This design was run with modified .lib files in place of the original ASAP7 PDK's. Gate delays, capacitances and power were changed (see the excerpt below), so these are not the results of the original ASAP7. The PDK's .lef, .gds and wire RC files are unchanged.

## config.mk

```make
export PLATFORM = asap7
export DESIGN_NAME = vector_divider_32bit
export DESIGN_NICKNAME = d
export VERILOG_FILES = /design/src/rtl/vector_divider_32bit.sv
export SDC_FILE = /design/constraint.sdc
export NUM_CORES = 1
export LEC_CHECK = 0
export ABC_AREA = 1
export BUFFER_PORTS_ARGS = -buffer_cell BUFx4_ASAP7_75t_R
export CAP_MARGIN = 25
export CORE_ASPECT_RATIO = 0.8
export CORE_UTILIZATION = 30
export CORNER = TC
export DETAILED_ROUTE_END_ITERATION = 16
export PLACE_DENSITY = 0.58
export SYNTH_ARGS = -nofsm -noshare
export SYNTH_HDL_FRONTEND = slang
export SYNTH_SLANG_ARGS = --single-unit
export TC_NLDM_LIB_FILES = /design/modified/asap7sc7p5t_AO_RVT_TT_nldm_211120.lib /design/modified/asap7sc7p5t_INVBUF_RVT_TT_nldm_220122.lib /design/modified/asap7sc7p5t_OA_RVT_TT_nldm_211120.lib /design/modified/asap7sc7p5t_SIMPLE_RVT_TT_nldm_211120.lib /design/modified/asap7sc7p5t_SEQ_RVT_TT_nldm_220123.lib
```

## constraint.sdc

```tcl
# times in ps, capacitances in fF
create_clock -name clk -period 740 [get_ports clk]
set_input_delay 37 -clock clk [delete_from_list [all_inputs] [get_ports clk]]
set_output_delay 37 -clock clk [all_outputs]
set_load 3 [all_outputs]
```

## src/rtl/vector_divider_32bit.sv

```systemverilog
// rtl/vector_divider_32bit.sv - iterative SIMD restoring divider, 4x8/2x16/1x32 lanes
// One quotient bit per lane per cycle; signed ops run on magnitudes and are fixed up at the end.
module vector_divider_32bit #(
    parameter int DATA_WIDTH   = 32,
    parameter bit RISCV_CORNER = 1'b1
) (
    input  logic                  clk,
    input  logic                  rst,
    input  logic                  in_valid,
    output logic                  in_ready,
    input  logic [DATA_WIDTH-1:0] dividend,
    input  logic [DATA_WIDTH-1:0] divisor,
    input  logic [1:0]            precision,
    input  logic [1:0]            opcode,
    output logic                  out_valid,
    input  logic                  out_ready,
    output logic [DATA_WIDTH-1:0] result
);
    typedef enum logic [2:0] {S_IDLE, S_PREP, S_ITER, S_FIX, S_DONE} state_t;

    state_t      state_q, state_d;
    logic [1:0]  prec_q, prec_d, op_q, op_d;
    logic [31:0] a_q, a_d, dvd_q, dvd_d, dsr_q, dsr_d;
    logic [31:0] rem_q, rem_d, quo_q, quo_d, result_q, result_d;
    logic [5:0]  cnt_q, cnt_d;
    logic [3:0]  negq_q, negq_d, negr_q, negr_d, dz_q, dz_d, ov_q, ov_d;

    // Per-lane flags use bit i for lane i; unused lanes read as 0.
    function automatic logic [3:0] lane_msb(input logic [31:0] x, input logic [1:0] p);
        case (p)
            2'b00:   lane_msb = {x[31], x[23], x[15], x[7]};
            2'b01:   lane_msb = {2'b00, x[31], x[15]};
            default: lane_msb = {3'b000, x[31]};
        endcase
    endfunction

    function automatic logic [3:0] lane_zero(input logic [31:0] x, input logic [1:0] p);
        case (p)
            2'b00:   lane_zero = {x[31:24] == 8'h0, x[23:16] == 8'h0, x[15:8] == 8'h0, x[7:0] == 8'h0};
            2'b01:   lane_zero = {2'b00, x[31:16] == 16'h0, x[15:0] == 16'h0};
            default: lane_zero = {3'b000, x == 32'h0};
        endcase
    endfunction

    function automatic logic [31:0] expand(input logic [3:0] f, input logic [1:0] p);
        case (p)
            2'b00:   expand = {{8{f[3]}}, {8{f[2]}}, {8{f[1]}}, {8{f[0]}}};
            2'b01:   expand = {{16{f[1]}}, {16{f[0]}}};
            default: expand = {32{f[0]}};
        endcase
    endfunction

    function automatic logic [31:0] lane_neg(input logic [31:0] x, input logic [1:0] p,
                                             input logic [3:0] en);
        logic [31:0] r;
        r = x;
        case (p)
            2'b00: for (int i = 0; i < 4; i++) if (en[i]) r[8*i +: 8] = -x[8*i +: 8];
            2'b01: for (int i = 0; i < 2; i++) if (en[i]) r[16*i +: 16] = -x[16*i +: 16];
            default: if (en[0]) r = -x;
        endcase
        return r;
    endfunction

    always_ff @(posedge clk) begin
        if (rst) state_q <= S_IDLE;
        else     state_q <= state_d;
    end

    always_comb begin
        state_d = state_q;
        case (state_q)
            S_IDLE: if (in_valid) state_d = S_PREP;
            S_PREP: state_d = S_ITER;
            S_ITER: if (cnt_q == 6'd0) state_d = S_FIX;
            S_FIX:  state_d = S_DONE;
            S_DONE: if (out_ready) state_d = S_IDLE;
            default: state_d = S_IDLE;
        endcase
    end

    always_comb begin
        in_ready  = (state_q == S_IDLE);
        out_valid = (state_q == S_DONE);
        result    = result_q;
    end

    always_comb begin : datapath
        logic [8:0]  t8;
        logic [16:0] t16;
        logic [32:0] t32;
        logic [3:0]  sa, sb, sgn;
        logic [31:0] qn, rn, mdz, mov, qf, rf;
        prec_d = prec_q;  op_d = op_q;  a_d = a_q;  dvd_d = dvd_q;  dsr_d = dsr_q;
        rem_d = rem_q;  quo_d = quo_q;  cnt_d = cnt_q;  result_d = result_q;
        negq_d = negq_q;  negr_d = negr_q;  dz_d = dz_q;  ov_d = ov_q;
        t8 = '0;  t16 = '0;  t32 = '0;
        sgn = {4{~op_q[0]}};
        sa = lane_msb(dvd_q, prec_q) & sgn;
        sb = lane_msb(dsr_q, prec_q) & sgn;
        qn = lane_neg(quo_q, prec_q, negq_q);
        rn = lane_neg(rem_q, prec_q, negr_q);
        mdz = expand(dz_q, prec_q);
        mov = expand(ov_q, prec_q);
        qf = qn;
        rf = rn;
        if (RISCV_CORNER) begin
            qf = (((qn & ~mdz) | mdz) & ~mov) | (a_q & mov);
            rf = ((rn & ~mdz) | (a_q & mdz)) & ~mov;
        end
        case (state_q)
            S_IDLE: if (in_valid) begin
                prec_d = (precision == 2'b11) ? 2'b10 : precision;
                op_d   = opcode;
                a_d    = dividend;
                dvd_d  = dividend;
                dsr_d  = divisor;
            end
            S_PREP: begin
                dvd_d  = lane_neg(dvd_q, prec_q, sa);
                dsr_d  = lane_neg(dsr_q, prec_q, sb);
                negq_d = sa ^ sb;
                negr_d = sa;
                dz_d   = lane_zero(dsr_q, prec_q);
                // MIN_INT: sign bit set with every other lane bit clear; -1: all lane bits set.
                ov_d   = sgn & lane_msb(dvd_q, prec_q)
                       & lane_zero(dvd_q & ~expand(4'hF, prec_q) | dvd_q & ~(prec_q == 2'b00 ? 32'h8080_8080 :
                                   prec_q == 2'b01 ? 32'h8000_8000 : 32'h8000_0000), prec_q)
                       & lane_zero(~dsr_q, prec_q);
                rem_d  = '0;
                quo_d  = '0;
                cnt_d  = (prec_q == 2'b00) ? 6'd7 : (prec_q == 2'b01) ? 6'd15 : 6'd31;
            end
            S_ITER: begin
                dvd_d = dvd_q << 1;
                cnt_d = cnt_q - 6'd1;
                case (prec_q)
                    2'b00: for (int i = 0; i < 4; i++) begin
                        t8 = {rem_q[8*i +: 8], dvd_q[8*i+7]};
                        if (t8 >= {1'b0, dsr_q[8*i +: 8]}) begin
                            rem_d[8*i +: 8] = t8[7:0] - dsr_q[8*i +: 8];
                            quo_d[8*i +: 8] = {quo_q[8*i +: 7], 1'b1};
                        end else begin
                            rem_d[8*i +: 8] = t8[7:0];
                            quo_d[8*i +: 8] = {quo_q[8*i +: 7], 1'b0};
                        end
                    end
                    2'b01: for (int i = 0; i < 2; i++) begin
                        t16 = {rem_q[16*i +: 16], dvd_q[16*i+15]};
                        if (t16 >= {1'b0, dsr_q[16*i +: 16]}) begin
                            rem_d[16*i +: 16] = t16[15:0] - dsr_q[16*i +: 16];
                            quo_d[16*i +: 16] = {quo_q[16*i +: 15], 1'b1};
                        end else begin
                            rem_d[16*i +: 16] = t16[15:0];
                            quo_d[16*i +: 16] = {quo_q[16*i +: 15], 1'b0};
                        end
                    end
                    default: begin
                        t32 = {rem_q, dvd_q[31]};
                        if (t32 >= {1'b0, dsr_q}) begin
                            rem_d = t32[31:0] - dsr_q;
                            quo_d = {quo_q[30:0], 1'b1};
                        end else begin
                            rem_d = t32[31:0];
                            quo_d = {quo_q[30:0], 1'b0};
                        end
                    end
                endcase
            end
            S_FIX: result_d = op_q[1] ? rf : qf;
            default: ;
        endcase
    end

    always_ff @(posedge clk) begin
        if (rst) begin
            prec_q <= '0;  op_q <= '0;  a_q <= '0;  dvd_q <= '0;  dsr_q <= '0;
            rem_q <= '0;  quo_q <= '0;  cnt_q <= '0;  result_q <= '0;
            negq_q <= '0;  negr_q <= '0;  dz_q <= '0;  ov_q <= '0;
        end else begin
            prec_q <= prec_d;  op_q <= op_d;  a_q <= a_d;  dvd_q <= dvd_d;  dsr_q <= dsr_d;
            rem_q <= rem_d;  quo_q <= quo_d;  cnt_q <= cnt_d;  result_q <= result_d;
            negq_q <= negq_d;  negr_q <= negr_d;  dz_q <= dz_d;  ov_q <= ov_d;
        end
    end
endmodule
```

## asap7_excerpts/config.mk

```make
# Some lines of asap7/config.mk
# A value set with ?= is a default, which the design's own settings replace.
export DONT_USE_CELLS          = *x1p*_ASAP7* *xp*_ASAP7*
export DONT_USE_CELLS          += SDF* ICG*
export PLACE_DENSITY ?= 0.60
export MIN_ROUTING_LAYER       ?= M2
export MIN_CLK_ROUTING_LAYER   ?= M4
export MAX_ROUTING_LAYER       ?= M7
```

## asap7_excerpts/tech.lef

```lef
# Some lines of asap7/lef/asap7_tech_1x_201209.lef
LAYER M1
  TYPE ROUTING ;
  DIRECTION VERTICAL ;
  PITCH 0.036 ;
  WIDTH 0.018 ;
END M1
LAYER M2
  TYPE ROUTING ;
  DIRECTION HORIZONTAL ;
  WIDTH 0.018 ;
  PITCH 0.045 0.036 ;
END M2
LAYER M3
  TYPE ROUTING ;
  DIRECTION VERTICAL ;
  PITCH 0.036 ;
  WIDTH 0.018 ;
END M3
LAYER M4
  TYPE ROUTING ;
  DIRECTION HORIZONTAL ;
  PITCH 0.048 ;
  WIDTH 0.024 ;
END M4
LAYER M5
  TYPE ROUTING ;
  DIRECTION VERTICAL ;
  PITCH 0.048 ;
  WIDTH 0.024 ;
END M5
LAYER M6
  TYPE ROUTING ;
  DIRECTION HORIZONTAL ;
  PITCH 0.064 ;
  WIDTH 0.032 ;
END M6
LAYER M7
  TYPE ROUTING ;
  DIRECTION VERTICAL ;
  PITCH 0.064 ;
  WIDTH 0.032 ;
  TYPE ROUTING ;
  DIRECTION VERTICAL ;
END M7
# Some lines of asap7/lef/asap7sc7p5t_28_R_1x_220121a.lef
SITE asap7sc7p5t
  CLASS CORE ;
  SIZE 0.054 BY 0.270 ;
END asap7sc7p5t
```

## asap7_excerpts/setRC.tcl

```tcl
# Some lines of asap7/setRC.tcl
# Resistance in kohm and capacitance in fF, per um of wire. Final timing uses extracted values instead.
set_layer_rc -layer M2 -resistance 4.62311E-02 -capacitance 1.84542E-01
set_layer_rc -layer M3 -resistance 3.63251E-02 -capacitance 1.53955E-01
set_layer_rc -layer M4 -resistance 2.03083E-02 -capacitance 1.89434E-01
set_layer_rc -layer M5 -resistance 1.93005E-02 -capacitance 1.71593E-01
set_layer_rc -layer M6 -resistance 1.18619E-02 -capacitance 1.76146E-01
set_layer_rc -layer M7 -resistance 1.25311E-02 -capacitance 1.47030E-01
set_wire_rc -signal -resistance 3.23151E-02 -capacitance 1.73323E-01
set_wire_rc -clock -resistance 5.13971E-02 -capacitance 1.44549E-01
```

## asap7_excerpts/modified/cells.lib

```liberty
/* modified .lib: these are not the original PDK's values */
/* An excerpt, not the whole library; the values are the modified ones that the flow read. It holds,
   for a selection of cell families, the type with the most instances after synthesis (run 1). Some
   cells of the worst setup path after layout (run 1) are included. Some of that path's arcs have
   their delay table, with only the index points near the path's slews and loads. Of an arc's
   conditions, only those that set its delay on the path are kept. Further tables are examples, with
   their first few index points only. Units and nominal conditions, the same in each file, are given
   once. Everything else is left out. */
/* /design/modified/asap7sc7p5t_AO_RVT_TT_nldm_211120.lib (modified) */
library (asap7sc7p5t_AO_RVT_TT_nldm_211120) {
  delay_model : table_lookup;
  capacitive_load_unit (1,ff);
  leakage_power_unit : "1pW";
  time_unit : "1ps";
  voltage_unit : "1V";
  nom_voltage : 0.7;
  lu_table_template (delay_template_7x7_x1) {
    variable_1 : input_net_transition;
    variable_2 : total_output_net_capacitance;
  }
  power_lut_template (power_template_7x7_x1) {
    variable_1 : input_transition_time;
    variable_2 : total_output_net_capacitance;
  }
  cell (AO21x1_ASAP7_75t_R) {
    area : 0.08748;
    leakage_power () {
      value : 116.48;
    }
    pin (Y) {
      direction : output;
      function : "(A1 * A2) + (B)";
      internal_power () {
        related_pin : "B";
        when : "(!A1 * !A2)";
        rise_power (power_template_7x7_x1) {
          index_1 ("5, 10, 20");
          index_2 ("0.72, 1.44, 2.88");
          values ( \
            "0.134426, 0.139818, 0.144232", \
            "0.128893, 0.13398, 0.138557", \
            "0.123472, 0.127759, 0.133535" \
          );
        }
      }
    }
    pin (A1) {
      direction : input;
      capacitance : 0.600507;
    }
    pin (A2) {
      direction : input;
      capacitance : 0.615622;
    }
    pin (B) {
      direction : input;
      capacitance : 0.616396;
    }
  }
  cell (AOI21x1_ASAP7_75t_R) {
    area : 0.11664;
    pin (Y) {
      direction : output;
      function : "(!A1 * !B) + (!A2 * !B)";
      timing () {
        related_pin : "B";
        timing_sense : negative_unate;
        timing_type : combinational;
        when : "(A1 * !A2)";
        cell_rise (delay_template_7x7_x1) {
          index_1 ("40, 80");
          index_2 ("1.44, 2.88, 5.76");
          values ( \
            "35.1714, 45.4312, 62.6733", \
            "45.8794, 59.7016, 81.7611" \
          );
        }
      }
    }
    pin (A1) {
      direction : input;
      capacitance : 1.20152;
    }
    pin (A2) {
      direction : input;
      capacitance : 1.04035;
    }
    pin (B) {
      direction : input;
      capacitance : 1.22512;
    }
  }
}
/* /design/modified/asap7sc7p5t_INVBUF_RVT_TT_nldm_220122.lib (modified) */
library (asap7sc7p5t_INVBUF_RVT_TT_nldm_211120) {
  lu_table_template (delay_template_7x7_x1) {
    variable_1 : input_net_transition;
    variable_2 : total_output_net_capacitance;
  }
  cell (BUFx2_ASAP7_75t_R) {
    area : 0.0729;
    leakage_power () {
      value : 218.282;
    }
    pin (Y) {
      direction : output;
      function : "A";
    }
    pin (A) {
      direction : input;
      capacitance : 0.742648;
    }
  }
  cell (BUFx6f_ASAP7_75t_R) {
    area : 0.1458;
    pin (Y) {
      direction : output;
      function : "A";
      timing () {
        related_pin : "A";
        timing_sense : positive_unate;
        timing_type : combinational;
        cell_rise (delay_template_7x7_x1) {
          index_1 ("40, 80");
          index_2 ("11.52, 23.04, 46.08, 92.16");
          values ( \
            "54.7721, 68.6559, 95.5845, 149.298", \
            "66.9312, 80.8329, 107.827, 161.444" \
          );
        }
      }
    }
    pin (A) {
      direction : input;
      capacitance : 1.67199;
    }
  }
  cell (INVx1_ASAP7_75t_R) {
    area : 0.04374;
    leakage_power () {
      value : 74.6918;
    }
    pin (Y) {
      direction : output;
      function : "!A";
      timing () {
        related_pin : "A";
        timing_sense : negative_unate;
        timing_type : combinational;
        cell_rise (delay_template_7x7_x1) {
          index_1 ("5, 10, 20");
          index_2 ("0.72, 1.44");
          values ( \
            "8.77208, 12.4984", \
            "11.0482, 14.7522", \
            "14.7234, 19.3911" \
          );
        }
      }
    }
    pin (A) {
      direction : input;
      capacitance : 0.619928;
    }
  }
}
/* /design/modified/asap7sc7p5t_OA_RVT_TT_nldm_211120.lib (modified) */
library (asap7sc7p5t_OA_RVT_TT_nldm_211120) {
  lu_table_template (delay_template_7x7_x1) {
    variable_1 : input_net_transition;
    variable_2 : total_output_net_capacitance;
  }
  power_lut_template (power_template_7x7_x1) {
    variable_1 : input_transition_time;
    variable_2 : total_output_net_capacitance;
  }
  cell (OAI21x1_ASAP7_75t_R) {
    area : 0.11664;
    leakage_power () {
      value : 236.744;
    }
    pin (Y) {
      direction : output;
      function : "(!A1 * !A2) + (!B)";
      timing () {
        related_pin : "A2";
        timing_sense : negative_unate;
        timing_type : combinational;
        cell_fall (delay_template_7x7_x1) {
          index_1 ("40, 80, 160");
          index_2 ("0.72, 1.44, 2.88");
          values ( \
            "16.8745, 20.3231, 26.3706", \
            "21.4834, 26.0984, 33.7006", \
            "27.2029, 33.3616, 43.7339" \
          );
        }
      }
      internal_power () {
        related_pin : "B";
        when : "(!A1 * A2)";
        rise_power (power_template_7x7_x1) {
          index_1 ("5, 10");
          index_2 ("0.72, 1.44");
          values ( \
            "0.455621, 0.460515", \
            "0.44235, 0.451213" \
          );
        }
      }
    }
    pin (A1) {
      direction : input;
      capacitance : 1.54624;
    }
    pin (A2) {
      direction : input;
      capacitance : 1.32397;
    }
    pin (B) {
      direction : input;
      capacitance : 1.73846;
    }
  }
}
/* /design/modified/asap7sc7p5t_SIMPLE_RVT_TT_nldm_211120.lib (modified) */
library (asap7sc7p5t_SIMPLE_RVT_TT_nldm_211120) {
  lu_table_template (delay_template_7x7_x1) {
    variable_1 : input_net_transition;
    variable_2 : total_output_net_capacitance;
  }
  cell (AND2x2_ASAP7_75t_R) {
    area : 0.08748;
    pin (Y) {
      direction : output;
      function : "(A * B)";
      timing () {
        related_pin : "B";
        timing_sense : positive_unate;
        timing_type : combinational;
        cell_rise (delay_template_7x7_x1) {
          index_1 ("40, 80");
          index_2 ("5.76, 11.52");
          values ( \
            "56.0752, 72.8203", \
            "65.8396, 82.7738" \
          );
        }
      }
    }
    pin (A) {
      direction : input;
      capacitance : 0.45916;
    }
    pin (B) {
      direction : input;
      capacitance : 0.500006;
    }
  }
  cell (AND3x1_ASAP7_75t_R) {
    area : 0.08748;
    leakage_power () {
      value : 93.7068;
    }
    pin (Y) {
      direction : output;
      function : "(A * B * C)";
    }
    pin (A) {
      direction : input;
      capacitance : 0.560267;
    }
    pin (B) {
      direction : input;
      capacitance : 0.525364;
    }
    pin (C) {
      direction : input;
      capacitance : 0.524675;
    }
  }
  cell (FAx1_ASAP7_75t_R) {
    area : 0.20412;
    leakage_power () {
      value : 277.968;
    }
    pin (CON) {
      direction : output;
      function : "(!A * !B) + (!A * !CI) + (!B * !CI)";
      timing () {
        related_pin : "A";
        timing_sense : negative_unate;
        timing_type : combinational;
        cell_rise (delay_template_7x7_x1) {
          index_1 ("5, 10, 20");
          index_2 ("0.72, 1.44");
          values ( \
            "28.3668, 36.688", \
            "30.7296, 39.1303", \
            "34.9577, 43.3478" \
          );
        }
      }
    }
    pin (SN) {
      direction : output;
      function : "(A * B * !CI) + (A * !B * CI) + (!A * B * CI) + (!A * !B * !CI)";
    }
    pin (A) {
      direction : input;
      capacitance : 2.61255;
    }
    pin (B) {
      direction : input;
      capacitance : 2.8553;
    }
    pin (CI) {
      direction : input;
      capacitance : 2.13708;
    }
  }
  cell (NAND2x1_ASAP7_75t_R) {
    area : 0.08748;
    leakage_power () {
      value : 156.013;
    }
    pin (Y) {
      direction : output;
      function : "(!A) + (!B)";
      timing () {
        related_pin : "B";
        timing_sense : negative_unate;
        timing_type : combinational;
        cell_fall (delay_template_7x7_x1) {
          index_1 ("20, 40, 80");
          index_2 ("1.44, 2.88");
          values ( \
            "23.3337, 31.5873", \
            "30.0806, 41.2374", \
            "38.0705, 53.4363" \
          );
        }
      }
    }
    pin (A) {
      direction : input;
      capacitance : 1.00999;
    }
    pin (B) {
      direction : input;
      capacitance : 1.01014;
    }
  }
  cell (NOR2x1_ASAP7_75t_R) {
    area : 0.08748;
    leakage_power () {
      value : 147.713;
    }
    pin (Y) {
      direction : output;
      function : "(!A * !B)";
      timing () {
        related_pin : "B";
        timing_sense : negative_unate;
        timing_type : combinational;
        cell_fall (delay_template_7x7_x1) {
          index_1 ("20, 40, 80");
          index_2 ("1.44, 2.88");
          values ( \
            "24.4763, 32.7805", \
            "32.2978, 43.2371", \
            "42.8348, 57.9223" \
          );
        }
      }
    }
    pin (A) {
      direction : input;
      capacitance : 1.1015;
    }
    pin (B) {
      direction : input;
      capacitance : 1.1189;
    }
  }
  cell (OR3x1_ASAP7_75t_R) {
    area : 0.08748;
    leakage_power () {
      value : 151.143;
    }
    pin (Y) {
      direction : output;
      function : "(A) + (B) + (C)";
      timing () {
        related_pin : "A";
        timing_sense : positive_unate;
        timing_type : combinational;
        cell_rise (delay_template_7x7_x1) {
          index_1 ("5, 10, 20");
          index_2 ("0.72, 1.44");
          values ( \
            "20.4892, 25.2021", \
            "23.0698, 27.7737", \
            "27.4973, 32.2126" \
          );
        }
      }
    }
    pin (A) {
      direction : input;
      capacitance : 0.804452;
    }
    pin (B) {
      direction : input;
      capacitance : 0.752164;
    }
    pin (C) {
      direction : input;
      capacitance : 0.752553;
    }
  }
  cell (XOR2x2_ASAP7_75t_R) {
    area : 0.16038;
    leakage_power () {
      value : 392.444;
    }
    pin (Y) {
      direction : output;
      function : "(A * !B) + (!A * B)";
      timing () {
        related_pin : "A";
        timing_sense : positive_unate;
        timing_type : combinational;
        when : "!B";
        cell_fall (delay_template_7x7_x1) {
          index_1 ("80, 160, 320");
          index_2 ("5.76, 11.52");
          values ( \
            "74.3406, 87.943", \
            "92.9144, 106.648", \
            "118.766, 133.047" \
          );
        }
      }
    }
    pin (A) {
      direction : input;
      capacitance : 1.03134;
    }
    pin (B) {
      direction : input;
      capacitance : 1.08867;
    }
  }
}
/* /design/modified/asap7sc7p5t_SEQ_RVT_TT_nldm_220123.lib (modified) */
library (asap7sc7p5t_SEQ_RVT_TT_nldm_220123) {
  lu_table_template (delay_template_7x7) {
    variable_1 : input_net_transition;
    variable_2 : total_output_net_capacitance;
  }
  power_lut_template (passive_power_template_7x1) {
    variable_1 : input_transition_time;
  }
  cell (DFFHQNx1_ASAP7_75t_R) {
    area : 0.2916;
    leakage_power () {
      value : 323.929;
    }
    pin (QN) {
      direction : output;
      function : "IQN";
      timing () {
        related_pin : "CLK";
        timing_sense : non_unate;
        timing_type : rising_edge;
        cell_fall (delay_template_7x7) {
          index_1 ("20, 40");
          index_2 ("5.76, 11.52, 23.04");
          values ( \
            "77.1479, 97.988, 136.533", \
            "82.8341, 103.69, 142.224" \
          );
        }
      }
    }
    pin (CLK) {
      direction : input;
      capacitance : 0.569683;
      internal_power () {
        when : "(!D * !QN)";
        fall_power (passive_power_template_7x1) {
          index_1 ("5, 10, 20");
          values ( \
            "0.487761, 0.484844, 0.47983" \
          );
        }
      }
    }
    pin (D) {
      direction : input;
      capacitance : 0.670586;
    }
    ff (IQN,IQNN) {
      clocked_on : "CLK";
      next_state : "!D";
    }
  }
}
```

Results with the modified .lib:
# ---- Yosys cells after proc, flatten, opt, wreduce, memory -nomap -nowiden
# Cells that the tools add are included.
# Widths: inputs -> output; s select.
dict set report word_totals {
  register_bits 221
  input_bits 72
  out_inout_bits 34
  wordCells 225
}
dict set report op_classes {
  add_sub_neg 36
  magnitude_cmp 7
  eq_ne 25
  n_mux 76
  bitwise 24
  reduce_logical 37
}
# operator n
set ops {}
lappend ops {{$pmux 32 s2} 10}
lappend ops {{$mux 32} 9}
lappend ops {{$and 32x32->32} 8}
lappend ops {{$mux 16} 11}
lappend ops {{$mux 8} 20}
lappend ops {{$not 32->32} 5}
lappend ops {{$neg 16->16} 8}
lappend ops {{$neg 32->32} 4}
lappend ops {{$neg 8->8} 16}
lappend ops {{$or 32x32->32} 4}
lappend ops {{$logic_not 16->1} 6}
lappend ops {{$logic_not 32->1} 3}
lappend ops {{$logic_not 8->1} 12}
lappend ops {{$pmux 32 s3} 1}
lappend ops {{$pmux 25 s2} 1}
lappend ops {{$pmux 4 s2} 5}
lappend ops {{$ge 9x8->1} 4}
lappend ops {{$ne 3x3->1 const B} 12}
lappend ops {{$ge 17x16->1} 2}
lappend ops {{$ge 33x32->1} 1}
lappend ops {{$sub 16x16->16} 2}
lappend ops {{$sub 32x32->32} 1}
lappend ops {{$sub 8x8->8} 4}
lappend ops {{$reduce_and 5->1} 6}
lappend ops {{other kinds (27)} 50}

# ---- Depth between registers and ports, before layout
# Gate-level depths: netlist (run 1).
dict set report depth {
  ltp_word 11
  depth_mapped 15
  ltp_nobuf 13
}

# ---- Least setup slack after synthesis (run 1)
# No wires, ideal clock.
dict set report synth_timing {
  kind {flip-flop to flip-flop}
  startpoint {register rem_q[16]}
  endpoint {register rem_q[0]}
  setup_ps 15.7
  arrival_ps 670.0
  required_time_ps 724.3
  path_slack_ps 54.3
  path_stages_with_launch 13
  path_buffers 2
  synth_period_minus_slack_ps 685.7
  cell_sequence {DFFHQNx1 > INVx1 > NAND2x1 > OAI21x1 > AOI21x1 > OAI21x1 > AOI21x1 > BUFx4f > OAI21x1 > BUFx6f > AOI22x1 > OAI21x1 > AOI21x1}
}
dict set report synth_via {
  elab_chain_len 4
}
# item line
set synth_rtl {}
lappend synth_rtl {{start: declaration} 24} ;# logic [31:0] rem_q, rem_d, quo_q, quo_d, result_q, result_d;
lappend synth_rtl {{start signal: assignment} 182} ;# rem_q <= rem_d; quo_q <= quo_d; cnt_q <= cnt_d; result_q <= result_d;
lappend synth_rtl {{$ge 33x32->1} 160} ;# if (t32 >= {1'b0, dsr_q}) begin
lappend synth_rtl {{$mux 32} 160}
lappend synth_rtl {{$pmux 32 s2} 137} ;# case (prec_q)
lappend synth_rtl {{$pmux 32 s2} 111} ;# case (state_q)
# No other way between the ends.
# A chain may end at the register's enable or synchronous reset.

# ---- Worst setup path in the final report (run 1)
dict set report layout_timing {
  startpoint {register rem_q[9]}
  endpoint {register rem_q[31]}
}
dict set report layout_via {
  elab_chain_len 4
  elab_cells_between_ends 5
  classes_between {add/sub: 1; order compare: 1; mux: 3}
}
# item line
set layout_rtl {}
lappend layout_rtl {{$sub 32x32->32 or $ge 33x32->1 (tied branches)} {161, 160}}
lappend layout_rtl {{$mux 32 *} 160}
lappend layout_rtl {{$pmux 32 s2 *} 137}
lappend layout_rtl {{$pmux 32 s2 *} 111}
# Mark *: on every way between the ends. The rest lies on a longest branch, timed or not.

# ---- Cells and area after synthesis (run 1), for the excerpt's cell types
# cell_type n area_um2
set synth_cells_by_type {}
lappend synth_cells_by_type {INVx1 354 15.484}
lappend synth_cells_by_type {AO21x1 306 26.769}
lappend synth_cells_by_type {OAI21x1 285 33.242}
lappend synth_cells_by_type {NOR2x1 229 20.033}
lappend synth_cells_by_type {DFFHQNx1 221 64.444}
lappend synth_cells_by_type {AOI21x1 217 25.311}
lappend synth_cells_by_type {AND3x1 205 17.933}
lappend synth_cells_by_type {NAND2x1 172 15.047}
lappend synth_cells_by_type {XOR2x2 154 24.699}
lappend synth_cells_by_type {AND2x2 153 13.384}
lappend synth_cells_by_type {BUFx2 153 11.154}
lappend synth_cells_by_type {OR3x1 58 5.074}
lappend synth_cells_by_type {BUFx6f 14 2.041}
lappend synth_cells_by_type {FAx1 7 1.429}
lappend synth_cells_by_type {{types not in the excerpt (28)} 564 68.205}
lappend synth_cells_by_type {{all cells} 3092 344.248}

# ---- Cell delays on the worst setup path of the routed design (run 1)
# Loads are pin plus wire capacitance. Wire resistance can move a delay away from a plain table lookup.
dict set report layout_path_start {
  kind {flip-flop to flip-flop}
  launch_clock_arrival_ps 168.8
}
# cell_type pins edges input_wire_delay_ps input_slew_ps fanout load_fF cell_delay_ps
set layout_arcs {}
lappend layout_arcs {DFFHQNx1 {CLK to QN} {rise to fall} 0.0 39.5 10 10.03 97.3}
lappend layout_arcs {XOR2x2 {A to Y} {fall to fall} 1.9 86.5 6 7.45 79.7}
lappend layout_arcs {NOR2x1 {A to Y} {fall to rise} 0.5 44.6 4 3.36 49.6}
lappend layout_arcs {AND2x2 {B to Y} {rise to rise} 0.3 62.4 6 7.90 67.3}
lappend layout_arcs {NAND2x1 {B to Y} {rise to fall} 1.4 59.6 1 2.45 43.1}
lappend layout_arcs {AOI21x1 {B to Y} {fall to rise} 0.5 53.2 2 3.94 56.6}
lappend layout_arcs {NOR2x1 {B to Y} {rise to fall} 1.3 74.6 2 2.59 52.9}
lappend layout_arcs {OAI21x1 {A2 to Y} {fall to rise} 0.2 58.2 3 5.89 52.6}
lappend layout_arcs {BUFx6f {A to Y} {rise to rise} 0.5 77.2 15 25.16 79.1}
lappend layout_arcs {OAI21x1 {A2 to Y} {rise to fall} 8.6 82.9 1 1.17 24.6}
lappend layout_arcs {NOR2x1 {A to Y} {fall to rise} 0.1 40.1 1 1.47 34.2}
lappend layout_arcs {OAI21x1 {A2 to Y} {rise to fall} 0.1 48.0 1 1.14 19.9}
lappend layout_arcs {AOI21x1 {A2 to Y} {fall to rise} 0.1 52.0 1 0.89 30.3}
dict set report layout_capture {
  arrival_ps 871.4
  required_time_ps 884.3
  path_slack_ps 12.9
}

Results with the modified .lib:
==> results of run 1 <==
flip-flops by register name (all words and copies together), names as in the netlist:
| name | count |
|---|---|
| ov_q | 4 |
| result | 32 |
| state_q | 3 |
| cnt_q | 6 |
| negr_q | 4 |
| prec_q | 2 |
| dvd_q | 32 |
| rem_q | 32 |
| dz_q | 4 |
| a_q | 32 |
| quo_q | 32 |
| dsr_q | 32 |
| negq_q | 4 |
| op_q | 2 |
cells in the mapped netlist (2+ instances only):
| master | n |
|---|---|
| AND2x2 | 153 |
| AND2x4 | 2 |
| AND3x1 | 205 |
| AND4x1 | 20 |
| AND5x1 | 6 |
| AO21x1 | 306 |
| AO221x1 | 17 |
| AO22x1 | 5 |
| AO32x1 | 49 |
| AOI211x1 | 11 |
| AOI21x1 | 217 |
| AOI221x1 | 22 |
| AOI22x1 | 20 |
| BUFx2 | 153 |
| BUFx3 | 9 |
| BUFx4f | 3 |
| BUFx6f | 14 |
| DFFHQNx1 | 221 |
| FAx1 | 7 |
| INVx1 | 354 |
| INVx2 | 5 |
| NAND2x1 | 172 |
| NAND2x2 | 5 |
| NAND3x1 | 15 |
| NOR2x1 | 229 |
| NOR2x2 | 16 |
| NOR3x1 | 3 |
| OA211x2 | 33 |
| OA21x2 | 273 |
| OA22x2 | 2 |
| OAI21x1 | 285 |
| OAI22x1 | 14 |
| OR3x1 | 58 |
| XNOR2x2 | 27 |
| XOR2x2 | 154 |
per-stage QoR:
| stage | total power (W) | hold slack [ps] | cells | instance area [um^2] | setup slack (ps) |
|---|---|---|---|---|---|
| after floorplan | 0.00336 | 60.6 | 3092 | 344 | 54.3 |
| final | 0.00413 | 4.37 | 3573 | 375 | 12.9 |
| after CTS | 0.00408 | 0.165 | 3572 | 375 | 28.1 |
| after global routing | 0.00424 | 1.13 | 3573 | 375 | 2.12 |
| after detailed placement | 0.00377 | 68.3 | 3403 | 359 | 46.7 |
| after global placement | 0.00377 | 68.2 | 3403 | 359 | 41.4 |
final cells by class:
| cell class | instances | area [um^2] |
|---|---|---|
| Timing Repair Buffer | 363 | 32.0 |
| Tap cell | 278 | 8.11 |
| Multi-Input combinational cell | 2330 | 249 |
| Clock inverter | 8 | 1.15 |
| Clock buffer | 13 | 3.73 |
| Sequential cell | 221 | 64.5 |
| Fill cell | 5434 | 758 |
| Inverter | 360 | 16.0 |
worst reg2reg max path, stage delays in order (launching register included):
cell	delay, ps
DFFHQNx1	97
XOR2x2	82
NOR2x1	50
AND2x2	68
NAND2x1	44
AOI21x1	57
NOR2x1	54
OAI21x1	53
BUFx6f	80
OAI21x1	33
NOR2x1	34
OAI21x1	20
AOI21x1	30
cells by family (layout without fill, tap and decap cells):
| kind of cell | count (synthesis) | count (layout) | synth area share (%) |
|---|---|---|---|
| adders and majority gates | 7 | 7 | 0.415 |
| AOI/OAI and AO/OA | 1257 | 1257 | 40.2 |
| xor gates and xnor gates | 181 | 181 | 8.43 |
| and+or+nand+nor | 885 | 885 | 23.4 |
| DFF | 221 | 221 | 18.7 |
| buffers and inverters | 541 | 744 | 8.88 |
path summary, 6_finish.rpt:
kind,to,slack [ps],depth (start not counted)
min reg2reg,a_q[2]$_SDFFE_PP0P_,67,1
min,dvd_q[17]$_SDFFE_PP0P_,4,5
max,rem_q[31]$_SDFFE_PP0P_,13,12
max reg2reg,rem_q[31]$_SDFFE_PP0P_,13,12
power groups by stage:
stage	sequential, W	clock [W]	combinational [W]
final	0.000539	0.000303	0.00328
after global routing	0.000546	0.000312	0.00338
after CTS	0.000538	0.000302	0.00325
after detailed placement	0.000552	0	0.00322
after global placement	0.000552	0	0.00322
after floorplan	0.000510	0	0.00285
timing repair:
| item | in CTS | in global routing |
|---|---|---|
| resized for setup | 0 | 1 |
| hold endpoints to repair | 114 | 1 |
| setup endpoints to repair | 0 | 1 |
| hold buffers | 148 | 1 |
per-layer routing:
layer | global-route usage [%] | vias up | share of wire (%)
M7 | 0 | - | 0
M6 | 0 | 0 | 0.0090
M5 | 0.982 | 5 | 1.8
M4 | 3.04 | 178 | 13
M3 | 18.9 | 2156 | 45
M2 | 25.8 | 16631 | 41
M1 | - | 10981 | -
==> results by group, run 1 <==
Outcome
  – Outcome: finished clean

Power and ir drop
  – PD cells: 11000 nW/um^2
  – Net Sw Frac: 53.2%
  – Sequential group share of total power: roughly an eighth
  – Cell Int Power: approximately 0.0019 W
  – Clock Power Share: approximately 7.3%
  – P_leak: just over 500 nW
  – Worst ir drop on vdd: ~0.0046 V
  – P_sw: between 0.002 and 0.0025 W
  – Comb pwr share: 79.6%

Floorplanning
  – Ports: around 110
  – Initial Util: slightly above 30%
  – Die X: about 40 um
  – Die ar.: 1290 um^2
  – Die Y-Extent: around 32 um
  – Core box area: between 1000 and 1500 um^2
  – Rows: ~110

Placement
  – DP HPWL: 8.73 mm
  – Port bufs: approximately 110
  – RD Place Congestion: 0.637

Synth
  – Yosys top cell by area: DFFHQNx1
  – Top post-synthesis cells by area: DFFHQNx1 (19%), OAI21x1 (9.7%), OA21x2 (8.1%)
  – Avg Cell Area, Syn: approximately 0.11 um^2
  – Post-synth cell types: 42
  – Seq/Total Area, Yosys: between 10% and 20%
  – Post-Syn Nets: approximately 3200
  – Top cell type's share of synthesized area: 18.7%
  – Syn. warnings: 1
  – Seq cells post-synth: 221
  – Main synth FF type: DFFHQNx1
  – Netlist Area Pre-Place: ~340 um^2
  – Synth Instances: a little over 3000
  – Synth async-reset ratio: 0%

Worst setup path
  – WP data arrival: 871 ps
  – Max incr delay on CP: between 90 and 100 ps
  – CP bufs+invs: 1
  – Worst EP required: between 800 and 900 ps
  – Reg2Reg Launch Point: rem_q[9]$_SDFFE_PP0P_
  – CP Launch Point: rem_q[9]$_SDFFE_PP0P_
  – Setup crit end kind: register
  – Crit-path slowest cell: DFFHQNx1
  – Critical path launch point type: register
  – Critical-path maximum fanout: 15
  – Critical path, cell by cell: XOR2x2 -> NOR2x1 -> AND2x2 -> NAND2x1 -> AOI21x1 -> NOR2x1 -> OAI21x1 -> BUFx6f -> OAI21x1 -> NOR2x1 -> OAI21x1 -> AOI21x1
  – CP top delay family: simple AND/OR/NAND/NOR gates
  – Crit Path Category: reg2reg

Clock tree
  – CTS tree: built
  – Clock net sink count: 221
  – Clock root cell: BUFx8
  – Clk Latency, worst-skew pair: around 170 ps
  – Clock slew at reported path FFs: a little under 40 ps
  – Worst-case clock buffer depth: 3
  – Inserted Clock Buffers: 13
  – Setup repair bufs after CTS: 0
  – H-tree Lvls: 1

Route
  – M3 WL post-DR: roughly 5 mm
  – Via count: roughly 30000
  – DRC: 0
  – M4 wire len: about 1.4 mm
  – Wire per inst: around 3.1 um
  – DRT Wirelength: 11.1 mm
  – DR iter-0 viols: slightly below 600
  – TritonRoute pass-1 iters: 4
  – Vias per cell: ~8.4
  – M2 wire length: around 4.5 mm
  – Remaining antenna violation count: 0

GRT
  – Largest net degree at the start of global routing: between 60 and 70
  – Number of global-route vias before repair: between 20000 and 30000
  – GRT Total Usage: about 10%
  – First-pass GRT wire length: around 16 mm
  – GRT overflow: 0

Run
  – Max Cap Viol: 0

Cells and area
  – Number of antenna repair diodes: 0
  – Share of cells above drive strength 1: 32.4%
  – Fin util: between 30% and 40%
  – P&R area growth vs syn: 8.87%
  – Most frequent cells in the layout: INVx1 (349), AO21x1 (306), OAI21x1 (285), OA21x2 (273), NOR2x1 (229)
  – Final net count: ~3400
  – Most common cell after layout, fill and taps aside: INVx1

Timing
  – Final setup violation count: 0
  – Tmin final: 727 ps
  – Rel. slew slack: ~5.3%
  – RSZ-0062 raised after global routing: no
  – Slew @ Worst Pin: 303 ps
  – Pins over their slew limit: 0
  – Peak Freq: ~1.4 GHz
  – Setup TNS: 0 ps
  – Final worst-path cycle share: between 90% and 100%
  – Worst Skew: around 15 ps
  – Hold Vio Cnt, Final: 0

Hold path
  – Worst hold path type: in2reg
  – Worst hold start: dividend[17]
Note: power is estimated with default switching activity, not from simulation.
==> run 2: changes to the inputs <==
CELL_PAD_IN_SITES_DETAIL_PLACEMENT = 1   (was default)
CELL_PAD_IN_SITES_GLOBAL_PLACEMENT = 1   (was default)
PLACE_DENSITY = 0.67   (was 0.58)
Results with the modified .lib:
==> run 2 against run 1 <==
  * Sequential share of layout area down 0.15 points
  * Routed wire length up 4.7%
  * Sequential cell count unchanged
  * Clock power up 13%
  * First-iteration DRC count down 18%
  * Largest cell class unchanged
  * Design area up 0.91%
  * Setup slack better by 3.4 ps
  * Die area unchanged
==> results by group, run 2 (same netlist as run 1, synthesis figures left out) <==
Outcome
  – Outcome: finished clean

Clock tree
  – Clk Latency, worst-skew pair: 179 ps
  – Worst-case clock buffer depth: 3
  – Clock slew at reported path FFs: around 38 ps
  – H-tree Lvls: 1
  – CTS tree: built
  – Inserted Clock Buffers: 14
  – Clock root cell: BUFx8
  – Clock net sink count: approximately 220

Worst setup path
  – Critical path launch point type: register
  – Critical path, cell by cell: XOR2x2 -> NOR2x2 -> NAND2x2 -> NOR2x2 -> AOI21x1 -> BUFx3 -> AND3x1 -> NOR2x1 -> OAI21x1 -> AOI21x1
  – Reg-to-Reg End: rem_q[2]$_SDFFE_PP0P_
  – Crit-path slowest cell: BUFx3
  – CP Capture Point: rem_q[2]$_SDFFE_PP0P_
  – Critical-path maximum fanout: 25
  – CP top delay family: simple AND/OR/NAND/NOR gates
  – Max incr delay on CP: approximately 130 ps
  – WP data arrival: approximately 880 ps
  – WP depth: 10
  – Setup crit end kind: register
  – CP bufs+invs: 1
  – Reg2Reg Launch Point: dsr_q[28]$_SDFFE_PP0P_
  – Crit Path Category: reg2reg
  – Worst EP required: 898 ps
  – Worst Reg-to-Reg Cells: 10
  – R2r setup slk: about 16 ps
  – CP Launch Point: dsr_q[28]$_SDFFE_PP0P_

Timing
  – Setup TNS: 0 ps
  – RSZ-0062 raised after global routing: no
  – Hold Vio Cnt, Final: 0
  – Slew @ Worst Pin: ~270 ps
  – Final setup violation count: 0
  – Pins over their slew limit: 0
  – Rel. slew slack: ~16%
  – Worst Skew: 18.9 ps
  – Peak Freq: approximately 1.4 GHz
  – Tmin final: about 720 ps
  – Final worst-path cycle share: 97.8%
  – Final setup margin: 16.3 ps

Route
  – DRC: 0
  – Vias per cell: between 8 and 9
  – TritonRoute pass-1 iters: 4
  – DR iter-0 viols: 490
  – DRT Wirelength: approximately 12 mm
  – Wire per inst: ~3.2 um
  – Via count: approximately 30000
  – Remaining antenna violation count: 0

Cells and area
  – Most frequent cells in the layout: INVx1 (347), AO21x1 (306), OAI21x1 (285), OA21x2 (273), NOR2x1 (229)
  – Final net count: about 3400
  – Number of antenna repair diodes: 0
  – P&R area growth vs syn: 9.86%
  – Non-filler cells, final: between 3000 and 4000
  – Share of cells above drive strength 1: roughly a third
  – Most common cell after layout, fill and taps aside: INVx1

Placement
  – Pre-CTS WS: 39.4 ps
  – DP HPWL: between 9 and 10 mm
  – Placed cells: roughly 3400
  – RD Place Congestion: between 0.6 and 0.7
  – Port bufs: about 110

Power and ir drop
  – P_leak: 519 nW
  – Worst ir drop on vdd: 0.00379 V
  – PD cells: approximately 11000 nW/um^2

Run
  – Max Cap Viol: 0

Floorplanning
  – Rows: 111
  – Core box area: about 1100 um^2
  – Ports: around 110
  – Die ar.: roughly 1300 um^2
  – Die Y-Extent: between 30 and 40 um
  – Initial Util: between 30% and 40%
  – Die X: about 40 um

GRT
  – GRT Total Usage: 10.5%
  – GRT overflow: 0
  – Number of global-route vias before repair: between 20000 and 30000
  – First-pass GRT wire length: 16.6 mm
  – Largest net degree at the start of global routing: between 50 and 60

Hold path
  – Worst hold path type: in2reg
## run 2: cell types whose count changed in the layout (fill, tap and decap cells not counted), moves of 2 or more
cell,delta
BUFx16f,+2
BUFx2,+3
BUFx3,+19
CKINVDCx6p67,+2
INVx1,-2
INVx5,+2
## run 2: layer usage
| layer | global-route usage [%] | vias to the layer above | wire [um] |
|---|---|---|---|
| M6 | 0 | 0 | 4 |
| M3 | 20.2 | 1751 | 5310 |
| M4 | 1.96 | 151 | 1140 |
| M7 | 0 | - | 0 |
| M2 | 27.9 | 17288 | 4950 |
| M5 | 0.932 | 4 | 187 |
| M1 | - | 11032 | - |
## run 2: report_power, final
| part | switching (W) | internal, W | total, W |
|---|---|---|---|
| logic | 0.00192 | 0.00141 | 0.00333 |
| registers | 0.000130 | 0.000407 | 0.000537 |
| clock network | 0.000178 | 0.000164 | 0.000342 |
| total | 0.00222 | 0.00198 | 0.00421 |
## run 2: worst min path at each step
stage | depth (start not counted) | start | end
6_report | 5 | precision[1] | prec_q[0]$_SDFFE_PP0P_
5_1_grt | 5 | dividend[12] | a_q[12]$_SDFFE_PP0P_
4_1_cts | 5 | divisor[25] | dsr_q[25]$_SDFFE_PP0P_
3_5_place_dp | 1 | a_q[2]$_SDFFE_PP0P_ | a_q[2]$_SDFFE_PP0P_
3_3_place_gp | 1 | a_q[2]$_SDFFE_PP0P_ | a_q[2]$_SDFFE_PP0P_
2_1_floorplan | 2 | dividend[11] | dvd_q[11]$_SDFFE_PP0P_
## run 2: repair_timing
action / CTS / global route
resized for setup: 0 / 3
hold buffers: 151 / 1
endpoints found under the hold margin: 120 / 1
endpoints found under the setup margin: 0 / 17
setup buffers: 0 / 2
## run 2: final cells by class
type | count | area (um^2)
Fill cell | 6813 | 755
Multi-Input combinational cell | 2330 | 249
Clock buffer | 15 | 4.37
Sequential cell | 221 | 64.5
Clock inverter | 9 | 1.72
Tap cell | 278 | 8.11
Timing Repair Buffer | 387 | 34.2
Inverter | 360 | 16.1
## run 2: worst reg2reg max path: cells and delay by family (launching register included)
kind / cells / stage delay [ps]
buffers and inverters: 1 / 130
XOR/XNOR: 1 / 80
AND/OR/NAND/NOR: 5 / 261
flip-flops: 1 / 88
AO/OA/AOI/OAI: 3 / 144
## run 2: stage by stage
step / area (um^2) / power [W] / utilization, % / hold slack (ps)
CTS: 378 / 0.00418 / 33.3 / 1.19
finish: 378 / 0.00421 / 33.4 / 6.47
detailed placement: 361 / 0.00382 / 31.8 / 69.7
global route: 378 / 0.00434 / 33.4 / 2.32
global placement: 361 / 0.00381 / 31.8 / 67.6
floorplan: 344 / 0.00336 / - / 60.6
==> run 3: changes to the inputs <==
PLACE_DENSITY = 0.59   (was 0.67)
Results with the modified .lib:
==> run 3 against run 2 <==
  * The run now ends with setup timing unresolved
  * Utilization barely moved
  * Clock skew rose by 1.1 ps
  * Setup slack got worse by 20 ps
  * Critical path depth rose by 2
  * Combinational power barely moved
  * Sequential power barely moved
  * First-iteration DRC count rose by 8.4%
  * Largest cell class unchanged
==> results by group, run 3 (same netlist as run 1, synthesis figures left out) <==
Power and ir drop
  – P_leak: approximately 520 nW
  – PD cells: roughly 11000 nW/um^2
  – Worst ir drop on vdd: roughly 0.0039 V

Clock tree
  – Worst-case clock buffer depth: 3
  – CTS tree: built
  – Setup repair bufs after CTS: 0
  – Clk Latency, worst-skew pair: between 150 and 200 ps
  – H-tree Lvls: 1
  – Clock root cell: BUFx8
  – Clock slew at reported path FFs: between 30 and 40 ps
  – Clock net sink count: roughly 220
  – Inserted Clock Buffers: 14

GRT
  – Largest net degree at the start of global routing: 63
  – First-pass GRT wire length: between 15 and 20 mm
  – GRT Total Usage: between 10% and 20%
  – GRT overflow: 0
  – Number of global-route vias before repair: ~27000

Worst setup path
  – Worst EP required: 904 ps
  – Critical-path maximum fanout: 25
  – Top cell by count, worst path: OAI21x1
  – Crit-path slowest cell: BUFx3
  – Crit Path Category: reg2reg
  – Setup crit end kind: register
  – CP bufs+invs: 2
  – CP top delay family: compound AO/OA/AOI/OAI gates
  – Critical path, cell by cell: INVx1 -> NOR2x1 -> OAI21x1 -> OAI21x1 -> AOI21x1 -> AOI21x1 -> OAI21x1 -> BUFx3 -> AND3x1 -> NOR2x1 -> OAI21x1 -> AOI21x1
  – Critical path launch point type: register
  – Max incr delay on CP: roughly 110 ps
  – WP data arrival: between 900 and 1000 ps

Cells and area
  – P&R area growth vs syn: 9.86%
  – Non-filler cells, final: 3599
  – Fillcell total: between 6000 and 7000
  – Number of antenna repair diodes: 0
  – Register area: around 64 um^2
  – Footprint of the multi-input gates: between 200 and 250 um^2
  – Most common cell after layout, fill and taps aside: INVx1
  – Fin util: between 30% and 40%
  – Final net count: ~3400
  – Share of cells above drive strength 1: roughly a third
  – Most frequent cells in the layout: INVx1 (348), AO21x1 (306), OAI21x1 (285), OA21x2 (273), NOR2x1 (228)

Timing
  – RSZ-0062 raised after global routing: yes
  – Hold Vio Cnt, Final: 0
  – Final setup margin: -4.07 ps
  – Final setup violation count: 1
  – Pins over their slew limit: 0
  – Final worst-path cycle share: 101%
  – Final Hold Slack: about 4.3 ps
  – Tmin final: roughly 740 ps
  – Rel. slew slack: about a fifth
  – Worst Skew: 20.1 ps
  – Slew @ Worst Pin: around 250 ps
  – Peak Freq: between 1 and 1.5 GHz

Run
  – Max Cap Viol: 0

Placement
  – Pre-CTS WS: between 20 and 25 ps
  – RD Place Congestion: approximately 0.60
  – Placed cells: approximately 3400
  – Port bufs: between 100 and 150
  – DP HPWL: between 9 and 10 mm

Route
  – Remaining antenna violation count: 0
  – Via count: between 30000 and 40000
  – Vias per cell: 8.43
  – TritonRoute pass-1 iters: 4
  – DR iter-0 viols: approximately 530
  – DRC: 0
  – Wire per inst: roughly 3.4 um
  – DRT Wirelength: about 12 mm

Floorplanning
  – Die ar.: 1290 um^2
  – Die X: between 30 and 40 um
  – Rows: 111
  – Die Y-Extent: around 32 um
  – Initial Util: 30.4%
  – Ports: roughly 110
  – Core box area: around 1100 um^2

Outcome
  – Outcome: finished, violations left
  – Failing checks: setup timing

Hold path
  – Worst hold path type: in2reg
-- run 3: cell types whose count changed in the layout (fill, tap and decap cells not counted), moves of 2 or more --
cell,delta
CKINVDCx5p33,+2
BUFx2,+7
INVx5,-3
BUFx3,-7
BUFx10,+3
-- run 3: final timing paths --
check                        start                     end  slack [ps]  cells past startpoint
max reg2reg  dsr_q[8]$_SDFFE_PP0P_   rem_q[2]$_SDFFE_PP0P_          -4                     12
max          dsr_q[8]$_SDFFE_PP0P_   rem_q[2]$_SDFFE_PP0P_          -4                     12
min                    divisor[22]  dsr_q[22]$_SDFFE_PP0P_           4                      6
min reg2reg    a_q[2]$_SDFFE_PP0P_     a_q[2]$_SDFFE_PP0P_          67                      1
-- run 3: final cells by class --
class / instances / area share (%)
clock buffers: 18 / 1.32
clock inverters: 5 / 0.305
inverters: 360 / 4.24
multi-input cells: 2330 / 65.9
flip-flops and latches: 221 / 17.0
well taps: 278 / 2.14
repair buffers: 387 / 9.03
-- run 3: timing repair --
action	in CTS	in global routing
hold buffers	159	1
setup endpoints to repair	0	32
hold endpoints to repair	134	1
-- run 3: report_power, final --
group	leakage (nW)	internal (W)	switching [W]
registers	69.6	0.000407	0.000132
logic	435	0.00140	0.00192
clock network	13.4	0.000177	0.000172
-- run 3: routing by layer --
metal  GRT usage, %  wire length, um
M6                0                0
M3             20.4             5350
M4             2.20             1030
M7                0                0
M2             29.6             5480
M5             1.03              196
-- run 3: through the flow --
| step | power, W | TNS (ps) | area, um^2 |
|---|---|---|---|
| final | 0.00421 | -4.07 | 378 |
| after global routing | 0.00434 | -344 | 378 |
| after global placement | 0.00382 | 0 | 360 |
| after CTS | 0.00419 | 0 | 378 |
| after detailed placement | 0.00382 | 0 | 360 |
| after floorplan | 0.00336 | 0 | 344 |
-- run 3: tightest hold or removal path, cell delays in order --
cell	delay, ps
BUFx2	26
BUFx4	45
BUFx2	36
INVx1	12
OA21x2	28
AOI21x1	15
